<file path="config.mk">
export PLATFORM = asap7
export DESIGN_NAME = fifo_rd_packer
export DESIGN_NICKNAME = d
export VERILOG_FILES = /design/src/rtl/fifo_pkg.sv /design/src/rtl/fifo_out_slice.sv /design/src/rtl/fifo_rd_packer.sv
export SDC_FILE = /design/constraint.sdc
export NUM_CORES = 1
export LEC_CHECK = 0
export BUFFER_PORTS_ARGS = -buffer_cell BUFx2_ASAP7_75t_R
export CORE_ASPECT_RATIO = 1.4
export CORE_MARGIN = 2.5
export CORE_UTILIZATION = 50
export CORNER = BC
export DETAILED_ROUTE_END_ITERATION = 16
export PLACE_DENSITY = 0.78
export SLEW_MARGIN = 20
export SYNTH_ARGS = -nofsm -noshare
export SYNTH_HDL_FRONTEND = slang
export SYNTH_HIERARCHICAL = 1
export SYNTH_MINIMUM_KEEP_SIZE = 0
export SYNTH_SLANG_ARGS = --single-unit
</file>
<file path="constraint.sdc">
# times in ps, capacitances in fF
create_clock -name rd_clk -period 290 [get_ports rd_clk]
set_input_delay 0 -clock rd_clk [delete_from_list [all_inputs] [get_ports rd_clk]]
set_output_delay 0 -clock rd_clk [all_outputs]
set_load 1 [all_outputs]
</file>
<file path="src/rtl/fifo_pkg.sv">
// Shared definitions for the asynchronous FIFO and its read-side packer.
package fifo_pkg;

    localparam int FIFO_DATA_W = 4;
    localparam int FIFO_PACK   = 2;

    function automatic int clog2_f(input int value);
        int res;
        res = 0;
        while ((1 << res) < value) begin
            res = res + 1;
        end
        return res;
    endfunction

    localparam int FIFO_CNT_W = clog2_f(FIFO_PACK + 1);

    // One packed output beat for the default configuration.
    typedef struct packed {
        logic [FIFO_CNT_W-1:0]            cnt;
        logic [FIFO_DATA_W*FIFO_PACK-1:0] data;
    } beat_t;

endpackage

</file>
<file path="src/rtl/fifo_out_slice.sv">
// Single-entry valid/ready output register; slot_free says a new beat may load this cycle.
module fifo_out_slice #(
    parameter int DATA_BITS = 8,
    parameter int CNT_W     = 2
) (
    input  logic                 clk_i,
    input  logic                 rst_i,
    input  logic                 load_i,
    input  logic [DATA_BITS-1:0] data_i,
    input  logic [CNT_W-1:0]     cnt_i,
    input  logic                 ready_i,
    output logic                 valid_o,
    output logic [DATA_BITS-1:0] data_o,
    output logic [CNT_W-1:0]     cnt_o,
    output logic                 slot_free_o
);

    logic                 valid_q, valid_d;
    logic [DATA_BITS-1:0] data_q, data_d;
    logic [CNT_W-1:0]     cnt_q, cnt_d;

    always_comb begin
        valid_d = valid_q;
        data_d  = data_q;
        cnt_d   = cnt_q;
        if (load_i) begin
            valid_d = 1'b1;
            data_d  = data_i;
            cnt_d   = cnt_i;
        end else if (ready_i) begin
            valid_d = 1'b0;
        end
    end

    always_ff @(posedge clk_i or posedge rst_i) begin
        if (rst_i) begin
            valid_q <= 1'b0;
            data_q  <= '0;
            cnt_q   <= '0;
        end else begin
            valid_q <= valid_d;
            data_q  <= data_d;
            cnt_q   <= cnt_d;
        end
    end

    assign valid_o     = valid_q;
    assign data_o      = data_q;
    assign cnt_o       = cnt_q;
    assign slot_free_o = !valid_q || ready_i;

endmodule

</file>
<file path="src/rtl/fifo_rd_packer.sv">
// Pops FIFO words (read latency 1) and packs PACK of them, first word in the low
// bits, into one output beat; a flush emits a partially filled, zero-padded beat.
module fifo_rd_packer
    import fifo_pkg::*;
#(
    parameter  int DATA_W = FIFO_DATA_W,
    parameter  int PACK   = 2,
    localparam int CNT_W  = clog2_f(PACK + 1)
) (
    input  logic                     rd_clk,
    input  logic                     rd_rst,
    input  logic                     fifo_empty,
    input  logic [DATA_W-1:0]        fifo_rd_data,
    output logic                     fifo_rd_en,
    input  logic                     flush,
    output logic                     out_valid,
    input  logic                     out_ready,
    output logic [DATA_W*PACK-1:0]   out_data,
    output logic [CNT_W-1:0]         out_cnt,
    output logic                     busy
);

    logic [CNT_W-1:0]       fill_q, fill_d;
    logic                   inflight_q;
    logic                   flush_pend_q, flush_pend_d;
    logic                   slot_free, full_load, flush_load, load, pop;
    logic [CNT_W:0]         pending;
    logic [DATA_W*PACK-1:0] acc_flat;

    // Words already captured plus the word landing this cycle.
    assign pending    = {1'b0, fill_q} + {{CNT_W{1'b0}}, inflight_q};
    assign full_load  = (fill_q == CNT_W'(PACK)) && slot_free;
    assign flush_load = flush_pend_q && !inflight_q && slot_free;
    assign load       = full_load || flush_load;

    always_comb begin
        pop = 1'b0;
        if (!fifo_empty && !flush_pend_q && !rd_rst) begin
            pop = (pending < (CNT_W+1)'(PACK)) || full_load;
        end

        fill_d = fill_q;
        if (load) begin
            fill_d = '0;
        end else if (inflight_q) begin
            fill_d = fill_q + CNT_W'(1);
        end

        // A flush coinciding with a load stays pending only if a word is being popped now.
        flush_pend_d = flush_pend_q;
        if (load) begin
            flush_pend_d = flush && pop;
        end else if (flush && (pending != '0)) begin
            flush_pend_d = 1'b1;
        end
    end

    always_ff @(posedge rd_clk or posedge rd_rst) begin
        if (rd_rst) begin
            fill_q       <= '0;
            inflight_q   <= 1'b0;
            flush_pend_q <= 1'b0;
        end else begin
            fill_q       <= fill_d;
            inflight_q   <= pop;
            flush_pend_q <= flush_pend_d;
        end
    end

    for (genvar gi = 0; gi < PACK; gi++) begin : g_slot
        logic [DATA_W-1:0] slot_q;

        always_ff @(posedge rd_clk or posedge rd_rst) begin
            if (rd_rst) begin
                slot_q <= '0;
            end else if (load) begin
                slot_q <= '0;
            end else if (inflight_q && (fill_q == CNT_W'(gi))) begin
                slot_q <= fifo_rd_data;
            end
        end

        assign acc_flat[gi*DATA_W +: DATA_W] = (CNT_W'(gi) < fill_q) ? slot_q : '0;
    end

    fifo_out_slice #(
        .DATA_BITS (DATA_W*PACK),
        .CNT_W     (CNT_W)
    ) u_out (
        .clk_i       (rd_clk),
        .rst_i       (rd_rst),
        .load_i      (load),
        .data_i      (acc_flat),
        .cnt_i       (fill_q),
        .ready_i     (out_ready),
        .valid_o     (out_valid),
        .data_o      (out_data),
        .cnt_o       (out_cnt),
        .slot_free_o (slot_free)
    );

    assign fifo_rd_en = pop;
    assign busy       = (pending != '0) || flush_pend_q;

    // A landing word must always find a free accumulator slot.
    always @(posedge rd_clk) begin
        if (!rd_rst && inflight_q) begin
            assert (fill_q < CNT_W'(PACK));
        end
    end

endmodule

</file>
==> Word level (Yosys, flattened, before mapping) <==
Index checks and enable logic that the tools add are counted.
{ "word_totals": {"mem_bits_ro": 0, "memories": 0, "mem_bits_rw": 0, "latch_bits": 0, "input_bits": 9, "elab_cells": 53, "register_bits": 23} }
{ "classes": {"shift": 0, "n_mux": 13, "addsub": 2, "bitwise": 0, "n_lt_le_gt_ge": 3, "reduce_logical": 25, "div": 0, "multipliers": 0, "n_eq_ne": 2} }
{ "ops": {"columns": ["op", "n"], "rows": [
  ["4-bit 2-to-1 mux", 6],
  ["2-bit nonzero test", 5],
  ["1-bit logical AND", 9],
  ["1-bit logical NOT", 5],
  ["1-bit 2-to-1 mux", 5],
  ["1-bit logical OR", 4],
  ["1-bit by 2-bit < comparator with 1-bit output, first input constant", 2],
  ["2-bit 2-to-1 mux", 2],
  ["2-bit by 1-bit adder with 3-bit output", 1],
  ["3-bit by 2-bit < comparator with 1-bit output, second input constant", 1],
  ["3-bit nonzero test", 1],
  ["2-bit by 1-bit adder with 2-bit output, second input constant", 1],
  ["2-bit by 1-bit == test with 1-bit output, second input constant", 1],
  ["2-bit == test, second input constant", 1],
  ["2-bit logical NOT", 1]
]} }

==> Logic depth before layout (Yosys ltp) <==
{ "depth": {"ltp_word": 7, "depth_mapped": 10} }

==> Hierarchy <==
The synthesis kept the hierarchy.
{ "by_module_without_submodules": {"columns": ["module", "cells_per_inst", "n_inst", "area_per_inst_um2"], "rows": [
  ["fifo_rd_packer", 66, 1, 9.914],
  ["fifo_out_slice", 49, 1, 7.232]
]} }

==> Worst setup path after synthesis <==
No wires, ideal clock.
{ "synth_path": {"path_kind": "reg2reg", "startpoint": "register fill_q[1]", "endpoint": "register u_out.cnt_q[0], in the netlist u_out/cnt_o[0]", "path_stages_with_launch": 11, "n_path_buf": 3, "arrival_time_ps": 170.7, "setup_time_ps": 14.7, "required_ps": 275.3, "setup_slack_ps": 104.6, "path_cell_list": "DFFASRHQNx1 -> BUFx12f -> INVx8 -> AO22x2 -> NAND2x2 -> BUFx6f -> INVx1 -> INVx3 -> BUFx12f -> NAND2x1 -> OA21x2"} }
{ "synth_via": {"elab_chain_len": 3} }
{ "synth_lines": {"columns": ["element", "line_no", "rtl"], "rows": [
  ["from (decl)", "fifo_rd_packer.sv:23", "logic [CNT_W-1:0] fill_q, fill_d;"],
  ["from (signal assigned)", "fifo_rd_packer.sv:64", "fill_q <= fill_d;"],
  ["2-bit == test", "fifo_rd_packer.sv:32", "assign full_load = (fill_q == CNT_W'(PACK)) && slot_free;"],
  ["1-bit logical AND", "fifo_rd_packer.sv:32", null],
  ["1-bit logical OR", "fifo_rd_packer.sv:34", "assign load = full_load || flush_load;"],
  ["named net load", "fifo_rd_packer.sv:26", "logic slot_free, full_load, flush_load, load, pop;"],
  ["to (signal assigned)", "fifo_out_slice.sv:43", "cnt_q <= cnt_d;"],
  ["to (decl)", "fifo_out_slice.sv:20", "logic [CNT_W-1:0] cnt_q, cnt_d;"]
]} }
The timed path passes the listed nets, and every way through them passes these cells.
A chain may end at the register's enable or synchronous reset.

==> Final worst setup path <==
{ "layout_path": {"startpoint": "register fill_q[1]", "endpoint": "register u_out.data_q[1], in the netlist u_out/data_o[1]"} }
{ "layout_via": {"elab_chain_len": 3, "word_cells_on_any_way": 5, "cone_classes": "1 x order compare; 1 x eq/ne; 1 x mux; 2 x reduce/logical"} }
{ "layout_lines": {"columns": ["element", "line_no", "rtl"], "rows": [
  ["2-bit == test", "fifo_rd_packer.sv:32", null],
  ["1-bit logical AND", "fifo_rd_packer.sv:32", null],
  ["1-bit logical OR", "fifo_rd_packer.sv:34", null],
  ["named net load", "fifo_rd_packer.sv:26", null],
  ["to (signal assigned)", "fifo_out_slice.sv:42", "data_q <= data_d;"],
  ["to (decl)", "fifo_out_slice.sv:19", "logic [DATA_BITS-1:0] data_q, data_d;"]
]} }
The timed path passes the listed nets, and every way through them passes these cells.

==> results by stage <==
Detailed routing:
- The routed wire length per instance is 1.39 um.
- The number of violations reported at the end of detailed-routing iteration 0 is 20.
- In the routed design, unresolved DRC markers number 0.
- Detailed routing inserted a total of approximately 1,100 vias.
- For this run, the detailed router's first-pass iteration total came to 2.
- Once detail routing completed, the nets flagged for antenna violations numbered 0.
- The via count normalized by instance count is 5.03.
- The final routed wirelength across all metal layers is 305 um.

Global routing:
- The all-layer global routing usage is 3.23%.
- The sum of overflow across all layers after global routing is 0.
- The first global-routing pass estimated 497 um of wire.
- The number of global-route vias before repair is around 1,100.
- The largest net degree at the start of global routing is 22.

Clocking:
- The number of instances resized during post-cts repair is 0.
- The later pin in the worst-skew pair is clocked with a latency of roughly 35 ps.
- In this run the number of H-tree levels came out at 1.
- The number of buffers added by the clock tree synthesis step is 3.
- The count of hold buffers inserted by post-cts repair is 16.
- The CTS tree is done.
- The tree is rooted in a BUFx2_ASAP7_75t_R.
- The worst-case clock buffer depth is 2.
- The post-CTS repair timing setup buffer count is 0.
- The number of clock sinks is 23.
- Clock-pin slew was measured on the worst setup and hold paths at 27 ps.

Timing:
- The final setup TNS is 0 ps.
- The number of slew-limit violations in the final report is 0.
- Between clock sinks in the finished design, the worst skew comes to approximately 2.7 ps.
- The minimum period implied by the final worst setup slack is 219 ps.
- Hold timing on the final database bottoms out at a slack of 1.94 ps.
- Setup violations remaining at the end of the flow were counted as 0.
- In this run the tightest slew margin relative to its limit is 70.7%.
- Derived from the worst setup path, the maximum achievable clock frequency is 4.57 GHz.
- For the pin with the worst max-slew slack, the measured transition is 93.9 ps.
- Setup repair after global routing left no endpoint under its margin.
- The post-route fraction of the period consumed by the critical path is 75.5%.
- The final hold violation count is 0.

Synth:
- The count of state elements after synthesis is 23.
- Synthesis produced about 120 cells.
- The biggest area contributor in the post-synthesis netlist is DFFASRHQNx1_ASAP7_75t_R.
- The yosys synthesis warning count is 33.
- By area the synthesized netlist is led by DFFASRHQNx1_ASAP7_75t_R, NAND2x1_ASAP7_75t_R, OA21x2_ASAP7_75t_R.
- The fraction of post-synthesis cell area in the top cell type by area is 50.9%.
- In this run the cell area of the synthesized design comes to about 17 sq um.
- A synthesized cell averages 0.149 sq um.
- The netlist uses 24 different library cells.
- After synthesis, flip-flops and latches occupy 50.9% of the total area.

Worst setup path:
- The startpoint of the worst setup timing path is fill_q[1].
- The worst-path cell with the longest stage delay is DFFASRHQNx1_ASAP7_75t_R.
- For the worst flop-to-flop path, the logic depth is 7.
- The worst setup path is of the flop to flop kind.
- The kind of cell with the highest combined delay on the critical path is flip-flops.
- The signal on the critical path passes through INVx8 -> AO22x2 -> NAND2x2 -> INVx1 -> INVx3 -> NAND2x1 -> OA21x2.
- In this run the number of cells on the critical path is 7.
- The required time at the worst-slack endpoint is ~310 ps.
- In this run the critical register-to-register path is launched from fill_q[1].
- The worst-path maximum fanout is 21.
- The end point of the critical path is u_out/data_o[1].
- The capture instance of the worst register-to-register path is u_out/data_o[1].
- The startpoint type of the worst setup path is a flop.
- Together, buffers and inverters on the worst path number 3.
- The kind of end point of the critical path is a flop.
- The reg-to-reg setup timing slack is between 70 and 80 ps.
- In this design, the stage delay of the slowest critical-path cell is 83 ps.
- The endpoint arrival time on the critical path is 242 ps.

Cells and area:
- The net count reported at finish is around 180.
- The most common cell after layout, fill and taps aside is BUFx2_ASAP7_75t_R.
- After the flow finishes, the layout carries non-filler instances totaling 220.
- Cells with a size suffix above 1 make up between 40% and 50% of the layout.
- Counting the fill cells in the layout gives 162.
- Leaving out fill and tap cells, the most frequent cells in the layout are BUFx2_ASAP7_75t_R, DFFASRHQNx1_ASAP7_75t_R, TIEHIx1_ASAP7_75t_R.
- The area of all placed cells without fillers is 21.6 sq um.
- The number of diodes is 0.
- From synthesis to final layout, the design area changed by 26.1%.

Power:
- Power comes to between 0.0005 and 0.0006 W.
- The power density of the placed cells is 27,100 mW/mm^2.
- The peak supply drop is slightly below 0.01 V.
- The leakage power total is 9.17 nW.

Place:
- The HPWL after detailed placement is ~250 um.
- The number of buffers inserted by port buffering is 21.
- The global placer's final weighted congestion is between 0.4 and 0.5.
- The number of cells in the design after placement is 200.
- The placed instances occupy a cell area of 20.2 sq um.

Floorplanning:
- In this run the count of I/O pins placed on the die edge is 22.
- The effective utilization at floorplan is 54.4%.
- The total area inside the core boundary comes to between 30 and 40 sq um.
- The floorplan step defined a die boundary enclosing 119 sq um.
- The cell row count is 24.
- The overall die width is 9.95 um.
- From bottom edge to top edge, the die measures 11.9 um.

Outcome:
- The flow ran to the end, and the final reports show no timing, DRC or antenna violations.

Hold path:
- The tightest min-delay check is of the input port to asynchronous set/reset pin type.

Run:
- The max-cap check violation count is 0.
area by class of cell:
class	count	area [sq um]	area share (%)
Sequential cell	23	8.72	40.3
Multi-Input combinational cell	62	6.34	29.3
Timing Repair Buffer	37	2.70	12.5
Tap cell	48	1.40	6.47
Inverter	23	1.17	5.39
Tie cell	23	1.01	4.65
Clock buffer	4	0.292	1.35
power breakdown:
part	internal [W]	leakage (nW)	switching, W
registers	0.000190	2.58	0.0000529
logic	0.000159	6.41	0.000131
clock network	0.0000185	0.174	0.0000342
per-layer routing:
layer	part of all wire, %	global-route usage [%]	vias to the layer above	routed length, um
M1	-	-	445	-
M2	39	6.24	598	118
M3	50	6.77	49	153
M4	6.6	1.29	14	20
M5	4.3	1.33	0	13
M6	0	0	0	0
M7	0	0	-	0
synth_stat cells:
library cell and number:
AND2x2_ASAP7_75t_R 2, AND4x1_ASAP7_75t_R 1, AND5x2_ASAP7_75t_R 1, AO21x1_ASAP7_75t_R 1, AO22x2_ASAP7_75t_R 1, BUFx12f_ASAP7_75t_R 2, BUFx2_ASAP7_75t_R 1, BUFx3_ASAP7_75t_R 1
BUFx6f_ASAP7_75t_R 1, DFFASRHQNx1_ASAP7_75t_R 23, INVx1_ASAP7_75t_R 19, INVx2_ASAP7_75t_R 2, INVx3_ASAP7_75t_R 1, INVx8_ASAP7_75t_R 1, NAND2x1_ASAP7_75t_R 20, NAND2x2_ASAP7_75t_R 1
NAND3x1_ASAP7_75t_R 1, NOR2x1_ASAP7_75t_R 10, OA211x2_ASAP7_75t_R 9, OA21x2_ASAP7_75t_R 12, OR2x2_ASAP7_75t_R 1, OR3x1_ASAP7_75t_R 1, TIEHIx1_ASAP7_75t_R 2, XOR2x2_ASAP7_75t_R 1
metrics by stage:
step	worst slack, ps	utilization [%]
after floorplan	105	-
after global placement	81.7	64.0
after detailed placement	77.1	64.0
after CTS	73.3	68.7
after global routing	66.1	68.7
final	71.0	68.7
registers in the layout, indices dropped and copies added (netlist names):
signal         flops
u_out/valid_o      1
fill_q             2
inflight_q         1
g_slot.slot_q      8
u_out/data_o       8
flush_pend_q       1
u_out/cnt_o        2
cells by family after synthesis:
logic type / after synthesis / share of synthesized area (%)
other: 2 / 0.510
AO/OA/AOI/OAI: 23 / 14.6
XOR/XNOR: 1 / 0.935
buffers and inverters: 28 / 11.6
flip-flops: 23 / 50.9
AND/OR/NAND/NOR: 38 / 21.4
worst min path at each step:
stage,start,endpoint,depth (start not counted)
final,rd_rst,g_slot[0].slot_q[2],4
after detailed placement,rd_rst,u_out/data_o[3],2
after CTS,rd_rst,u_out/data_o[3],5
after floorplan,rd_rst,u_out/cnt_o[0],1
after global routing,rd_rst,g_slot[0].slot_q[2],4
after global placement,rd_rst,u_out/data_o[3],2
tightest hold or removal path, stage by stage:
cell	delay, ps
BUFx2_ASAP7_75t_R	10
BUFx2_ASAP7_75t_R	12
BUFx2_ASAP7_75t_R	13
INVx1_ASAP7_75t_R	31
Note: power is estimated with default switching activity, not from simulation.
